--- config.mk ---
export PLATFORM = asap7
export DESIGN_NAME = rn_rename2
export DESIGN_NICKNAME = d
export VERILOG_FILES = /design/src/rtl/rn_pkg.sv /design/src/rtl/rn_free_list.sv /design/src/rtl/rn_rename2.sv
export SDC_FILE = /design/constraint.sdc
export NUM_CORES = 2
export LEC_CHECK = 0
export BUFFER_PORTS_ARGS = -buffer_cell BUFx2_ASAP7_75t_R
export CAP_MARGIN = 30
export CORE_MARGIN = 1
export CORE_UTILIZATION = 40
export CORNER = BC
export CTS_BUF_LIST = BUFx4_ASAP7_75t_R
export DETAILED_ROUTE_END_ITERATION = 16
export GPL_ROUTABILITY_DRIVEN = 0
export PLACE_DENSITY = 0.67
export SLEW_MARGIN = 15
export SYNTH_ARGS = -nofsm -noshare
export SYNTH_HDL_FRONTEND = slang
export SYNTH_SLANG_ARGS = --single-unit
--- constraint.sdc ---
# times in ps, capacitances in fF
create_clock -name clk -period 690 [get_ports clk]
set_input_delay 34.5 -clock clk [delete_from_list [all_inputs] [get_ports clk]]
set_output_delay 34.5 -clock clk [all_outputs]
set_load 5 [all_outputs]
--- src/rtl/rn_pkg.sv ---
// Shared rename-stage constants and tag types.
// Free-list depth is the physical pool left after the identity map.
package rn_pkg;
  localparam int PREG_W   = 6;
  localparam int NAREG    = 32;
  localparam int FL_DEPTH = (1 << PREG_W) - NAREG;
  localparam int FL_IW    = $clog2(FL_DEPTH);

  typedef logic [PREG_W-1:0] ptag_t;

  localparam ptag_t P0 = '0;
endpackage

--- src/rtl/rn_free_list.sv ---
// Circular free list: 2 pops and 2 pushes per cycle.
// retire_head tracks committed allocations for flush recovery.
module rn_free_list
  import rn_pkg::*;
(
  input  logic       clk,
  input  logic       rst,
  input  logic [1:0] pop_cnt,
  input  logic       recover,
  input  logic       push1,
  input  logic       push2,
  input  ptag_t      push_tag1,
  input  ptag_t      push_tag2,
  input  logic [1:0] retire_cnt,
  output ptag_t      head_tag0,
  output ptag_t      head_tag1,
  output ptag_t      free_cnt
);
  ptag_t mem [FL_DEPTH];
  ptag_t head, tail, rhead;
  ptag_t rhead_nxt, tail_nxt;
  logic [FL_IW-1:0] hi0, hi1, ti0, ti1;

  assign hi0 = head[FL_IW-1:0];
  assign hi1 = hi0 + 1'b1;
  assign ti0 = tail[FL_IW-1:0];
  assign ti1 = ti0 + 1'b1;

  assign head_tag0 = mem[hi0];
  assign head_tag1 = mem[hi1];
  assign free_cnt  = tail - head;

  assign rhead_nxt = rhead + ptag_t'(retire_cnt);
  assign tail_nxt  = tail + ptag_t'(push1) + ptag_t'(push2);

  always_ff @(posedge clk) begin
    if (rst) begin
      for (int k = 0; k < FL_DEPTH; k++)
        mem[k] <= ptag_t'(NAREG + k);
      head  <= '0;
      tail  <= ptag_t'(FL_DEPTH);
      rhead <= '0;
    end else begin
      // pushes are packed: cm1 first, gaps closed
      if (push1 && push2) begin
        mem[ti0] <= push_tag1;
        mem[ti1] <= push_tag2;
      end else if (push1) begin
        mem[ti0] <= push_tag1;
      end else if (push2) begin
        mem[ti0] <= push_tag2;
      end
      tail  <= tail_nxt;
      rhead <= rhead_nxt;
      head  <= recover ? rhead_nxt
                       : head + ptag_t'(pop_cnt);
    end
  end

  a_no_overflow: assert property (
    @(posedge clk) disable iff (rst)
    (int'(push1) + int'(push2)) <=
    (FL_DEPTH - int'(free_cnt) + int'(pop_cnt)));
endmodule

--- src/rtl/rn_rename2.sv ---
// 2-wide rename: speculative RAT, commit RAT, free list.
// Flush restores RAT from commit RAT and head from retire_head.
module rn_rename2
  import rn_pkg::*;
(
  input  logic       clk,
  input  logic       rst,
  input  logic       flush,
  input  logic       i1_valid,
  input  logic       i2_valid,
  input  logic       i1_regw,
  input  logic       i2_regw,
  input  logic [4:0] i1_src1,
  input  logic [4:0] i1_src2,
  input  logic [4:0] i1_rdst,
  input  logic [4:0] i2_src1,
  input  logic [4:0] i2_src2,
  input  logic [4:0] i2_rdst,
  input  logic       dn_ready,
  output logic       stall_out,
  output logic       out_fire,
  output ptag_t      i1_psrc1,
  output ptag_t      i1_psrc2,
  output ptag_t      i1_pdst,
  output ptag_t      i1_old_pdst,
  output ptag_t      i2_psrc1,
  output ptag_t      i2_psrc2,
  output ptag_t      i2_pdst,
  output ptag_t      i2_old_pdst,
  input  logic       cm1_valid,
  input  logic       cm2_valid,
  input  logic [4:0] cm1_rdst,
  input  logic [4:0] cm2_rdst,
  input  ptag_t      cm1_pdst,
  input  ptag_t      cm1_old_pdst,
  input  ptag_t      cm2_pdst,
  input  ptag_t      cm2_old_pdst,
  output ptag_t      free_cnt
);
  ptag_t rat      [NAREG];
  ptag_t arat     [NAREG];
  ptag_t arat_nxt [NAREG];

  logic       a1, a2, any_v, fire;
  logic [1:0] need, pop_cnt, retire_cnt;
  logic       push1, push2;
  ptag_t      h0, h1;

  assign a1    = i1_valid & i1_regw & (i1_rdst != '0);
  assign a2    = i2_valid & i2_regw & (i2_rdst != '0);
  assign need  = {1'b0, a1} + {1'b0, a2};
  assign any_v = i1_valid | i2_valid;

  assign fire = any_v & dn_ready & ~flush &
                (free_cnt >= ptag_t'(need));
  assign out_fire  = fire;
  assign stall_out = any_v & ~fire;

  assign i1_pdst = a1 ? h0 : P0;
  assign i2_pdst = a2 ? (a1 ? h1 : h0) : P0;

  assign i1_psrc1 = (i1_src1 == '0) ? P0 : rat[i1_src1];
  assign i1_psrc2 = (i1_src2 == '0) ? P0 : rat[i1_src2];
  assign i1_old_pdst = a1 ? rat[i1_rdst] : P0;

  // slot 2 sees slot 1's new mapping within the group
  assign i2_psrc1 = (i2_src1 == '0) ? P0 :
                    (a1 && i2_src1 == i1_rdst) ? i1_pdst :
                    rat[i2_src1];
  assign i2_psrc2 = (i2_src2 == '0) ? P0 :
                    (a1 && i2_src2 == i1_rdst) ? i1_pdst :
                    rat[i2_src2];
  assign i2_old_pdst = !a2 ? P0 :
                       (a1 && i2_rdst == i1_rdst) ? i1_pdst :
                       rat[i2_rdst];

  assign pop_cnt    = fire ? need : 2'd0;
  assign push1      = cm1_valid & (cm1_old_pdst != P0);
  assign push2      = cm2_valid & (cm2_old_pdst != P0);
  assign retire_cnt = {1'b0, cm1_valid} + {1'b0, cm2_valid};

  always_comb begin
    arat_nxt = arat;
    if (cm1_valid && cm1_rdst != '0)
      arat_nxt[cm1_rdst] = cm1_pdst;
    if (cm2_valid && cm2_rdst != '0)
      arat_nxt[cm2_rdst] = cm2_pdst;
  end

  always_ff @(posedge clk) begin
    if (rst) begin
      for (int k = 0; k < NAREG; k++) begin
        rat[k]  <= ptag_t'(k);
        arat[k] <= ptag_t'(k);
      end
    end else begin
      arat <= arat_nxt;
      if (flush) begin
        rat <= arat_nxt;
      end else if (fire) begin
        if (a1) rat[i1_rdst] <= i1_pdst;
        if (a2) rat[i2_rdst] <= i2_pdst;
      end
    end
  end

  rn_free_list u_fl (
    .clk        (clk),
    .rst        (rst),
    .pop_cnt    (pop_cnt),
    .recover    (flush),
    .push1      (push1),
    .push2      (push2),
    .push_tag1  (cm1_old_pdst),
    .push_tag2  (cm2_old_pdst),
    .retire_cnt (retire_cnt),
    .head_tag0  (h0),
    .head_tag1  (h1),
    .free_cnt   (free_cnt)
  );
endmodule

==> flow_summary.json <==
{
  "yosysWarnings": 1,
  "post-route-period-util": 0.9721,
  "areaGrowthSynthToFinish_pct": -0.6161,
  "syn_avg_cell_area_sq_um": 0.1145,
  "synth_seq_area_share": 0.2262,
  "worst-r2r-cell-count": 9,
  "ant_nets": 0,
  "drtPass1Iterations": 5,
  "endpoint_kind": "output port",
  "p_sw_mw": 1.371,
  "vias_per_cell": 10.66,
  "cts_tree": "done",
  "cts_buffers": 102,
  "grt_max_degree": 133,
  "netlist.top_cell.by_area": "DFFHQNx1",
  "critical_path_arrival_ps": 636,
  "synth_seq_cells": 582,
  "die_area_sq_um": 2053,
  "layout_common_cells": "921 x NAND2x1, 776 x OA211x2, 580 x DFFHQNx1",
  "synth_top_area_share": 0.2262,
  "cp_max_fo": 102,
  "placementRows": 160,
  "cp-start-kind": "register",
  "nets": 6200,
  "initial_core_util": 0.4015,
  "rsz0062_at_grt": "no",
  "clock_latency_ps": 97,
  "drive_above_1_share": 0.3257,
  "numPortBuffers": 129,
  "crit_end": "i2_pdst[4]",
  "synth_ff_type": "DFFHQNx1",
  "p_int_mw": 2.340,
  "skew_ps": 10.97,
  "r2r_setup_slack_ps": 128,
  "async_flop_share": 0,
  "grt_pass1_wl_mm": 39.70,
  "worstReg2RegEnd": "rat[176]$_SDFFE_PP0P_",
  "cp_num_buf_inv": 2,
  "avgRoutedWirePerCell_um": 4.489,
  "p_clk_frac": 0.283,
  "cpMaxStageDelayCell": "NOR2x1",
  "critical_path.startpoint": "u_fl.head[0]$_SDFF_PP0_",
  "fmax_ghz": 1.491,
  "place_ws_ps": 186.2,
  "hp-class": "input port to register",
  "p_seq_frac": 0.379,
  "utilization": 0.3990,
  "die_h_um": 45.31,
  "ir_drop_v": 0.001928,
  "root_buffer": "BUFx4",
  "tightest_slew_ps": 285.7,
  "p_leak_nw": 487.6,
  "status": "finished clean",
  "timing.setup.tns_ps": 0,
  "cpLargestDelayFamily": "simple AND/OR/NAND/NOR gates",
  "p_per_area_nw_per_um2": 4977,
  "r2r-start": "u_fl.head[0]$_SDFF_PP0_",
  "maxCapViolations": 0,
  "ioPinCount": 130,
  "path_depth": 8,
  "fin_crit_ps": 670.7,
  "worst-setup-path-type": "register to output port",
  "critical_path.cell_chain": "BUFx6f, NOR2x1, XNOR2x2, OA211x2, OR3x1, AND3x1, OA21x2, BUFx2",
  "syn-cell-area_sq_um": 750.2,
  "synth_cells": 6552,
  "cts.sinks": 582,
  "cpPeakStageDelay_ps": 90,
  "synth_cell_types": 45,
  "diodes": 0,
  "core_sq_um": 1869,
  "overflow": 0,
  "clockBufferDepth": 3,
  "hpwlAfterDp_mm": 20.89,
  "synth.net_count": 6630,
  "crit_required_ps": 656,
  "clk_pin_slew_ps": 14,
  "finalSetupViolCount": 0,
  "comb_power_share": 0.338,
  "drt_iter0_markers": 3096,
  "num_vias": 70300,
  "final_common_cell": "NAND2x1",
  "synth_area_leaders": "DFFHQNx1 23%, OA211x2 12%, NAND2x1 11%",
  "grt_usage": 0.1627,
  "instances_no_fill": 6596,
  "place_inst": 6383,
  "drc": 0,
  "slew_viol_final": 0,
  "htreeDepth": 3,
  "setup_ws_ps": 19.25,
  "wl_mm": 29.61,
  "p_sw_frac": 0.3693,
  "die_x_um": 45.31,
  "final-hold-violation-count": 0,
  "post_cts_resized": 0,
  "grt_pass1_vias": 56310,
  "slew_headroom": 0.1072
}
==> worst min-delay path, delay by kind of cell <==
kind	cells	cell delay, ps
AOI/OAI and AO/OA	2	36
buffers and inverters	3	43
==> through the flow <==
step | hold WS (ps) | instance area (sq um) | total power [mW]
after floorplan | 43.95 | 750.2 | 2.430
after CTS | 0.2728 | 743.5 | 3.644
after global routing | 1.695 | 745.6 | 3.754
after detailed placement | 46.07 | 724.2 | 2.642
final | 7.944 | 745.6 | 3.711
after global placement | 46.51 | 721.2 | 2.629
==> cells in the mapped netlist (9+ instances only) <==
cell type  count
AO31x2        11
OR4x1         73
AND3x1       271
AO222x2       61
AOI22x1       10
BUFx2        741
AND4x1        69
DFFHQNx1     582
OA222x2       97
BUFx3         26
OR2x2         67
AOI211x1      36
AOI21x1       79
XOR2x2         9
OR3x1        273
AND2x2       234
OAI21x1      122
NAND2x1      921
AO32x1        91
AO21x1       410
AO221x1      387
AOI221x1      19
XNOR2x2       32
NOR2x1       337
OA211x2      776
OA21x2       279
INVx1        466
AO211x2       12
==> sequential cells by signal (all words and copies together) (netlist names) <==
signal	count
u_fl.tail	6
u_fl.rhead	6
u_fl.mem	192
arat	186
u_fl.head	6
rat	186
==> what timing repair did <==
| item | in CTS | in global routing |
|---|---|---|
| hold endpoints to repair | 153 | 8 |
| setup buffers | 0 | 0 |
| hold buffers | 26 | 3 |
==> power by group through the flow <==
stage	clock [mW]	combinational, mW	sequential, mW
6_report	1.05	1.25	1.41
5_1_grt	1.09	1.26	1.41
4_1_cts	1.04	1.20	1.40
3_5_place_dp	0	1.20	1.45
3_3_place_gp	0	1.18	1.45
2_1_floorplan	0	1.04	1.39
==> worst min path at each step <==
stage | depth (start not counted) | to | slack [ps] | startpoint
after floorplan | 2 | u_fl.mem[15][4]$_DFFE_PP_ | 44 | u_fl.mem[15][4]$_DFFE_PP_
after global placement | 2 | u_fl.mem[15][4]$_DFFE_PP_ | 47 | u_fl.mem[15][4]$_DFFE_PP_
after detailed placement | 2 | u_fl.mem[15][4]$_DFFE_PP_ | 46 | u_fl.mem[15][4]$_DFFE_PP_
after CTS | 4 | arat[75]$_SDFF_PP0_ | 0.3 | cm2_pdst[3]
after global routing | 4 | arat[113]$_SDFF_PP0_ | 2 | cm2_pdst[5]
final | 5 | u_fl.mem[26][3]$_DFFE_PP_ | 8 | cm1_old_pdst[3]
==> cell families (layout without fill, tap and decap cells) <==
family / Yosys count / after routing / synth area share
XOR/XNOR: 41 / 41 / 0.008765
flip-flops: 582 / 582 / 0.2262
buffers and inverters: 1238 / 881 / 0.1029
AND/OR/NAND/NOR: 2269 / 2269 / 0.2689
adder cells (fa/ha/maj): 7 / 7 / 0.001613
AO/OA/AOI/OAI: 2415 / 2415 / 0.3916
==> routing by layer <==
metal  wire (um)  vias up  track usage
M7           112        -     0.005402
M6            89       21     0.002920
M5          1987       60      0.06839
M4          5715     1044      0.08180
M3         13030     8718       0.3032
M2          8678    37180       0.3445
M1             -    23270            -
==> cell type report <==
class / instances / area, sq um
Timing Repair Buffer: 236 / 22.85
Tap cell: 401 / 11.69
Multi-Input combinational cell: 4732 / 503.3
Sequential cell: 582 / 169.8
Inverter: 468 / 20.56
Clock inverter: 30 / 2.435
Clock buffer: 147 / 15.00
Fill cell: 9221 / 1123
No activity file was read; power rests on OpenSTA's default activity.
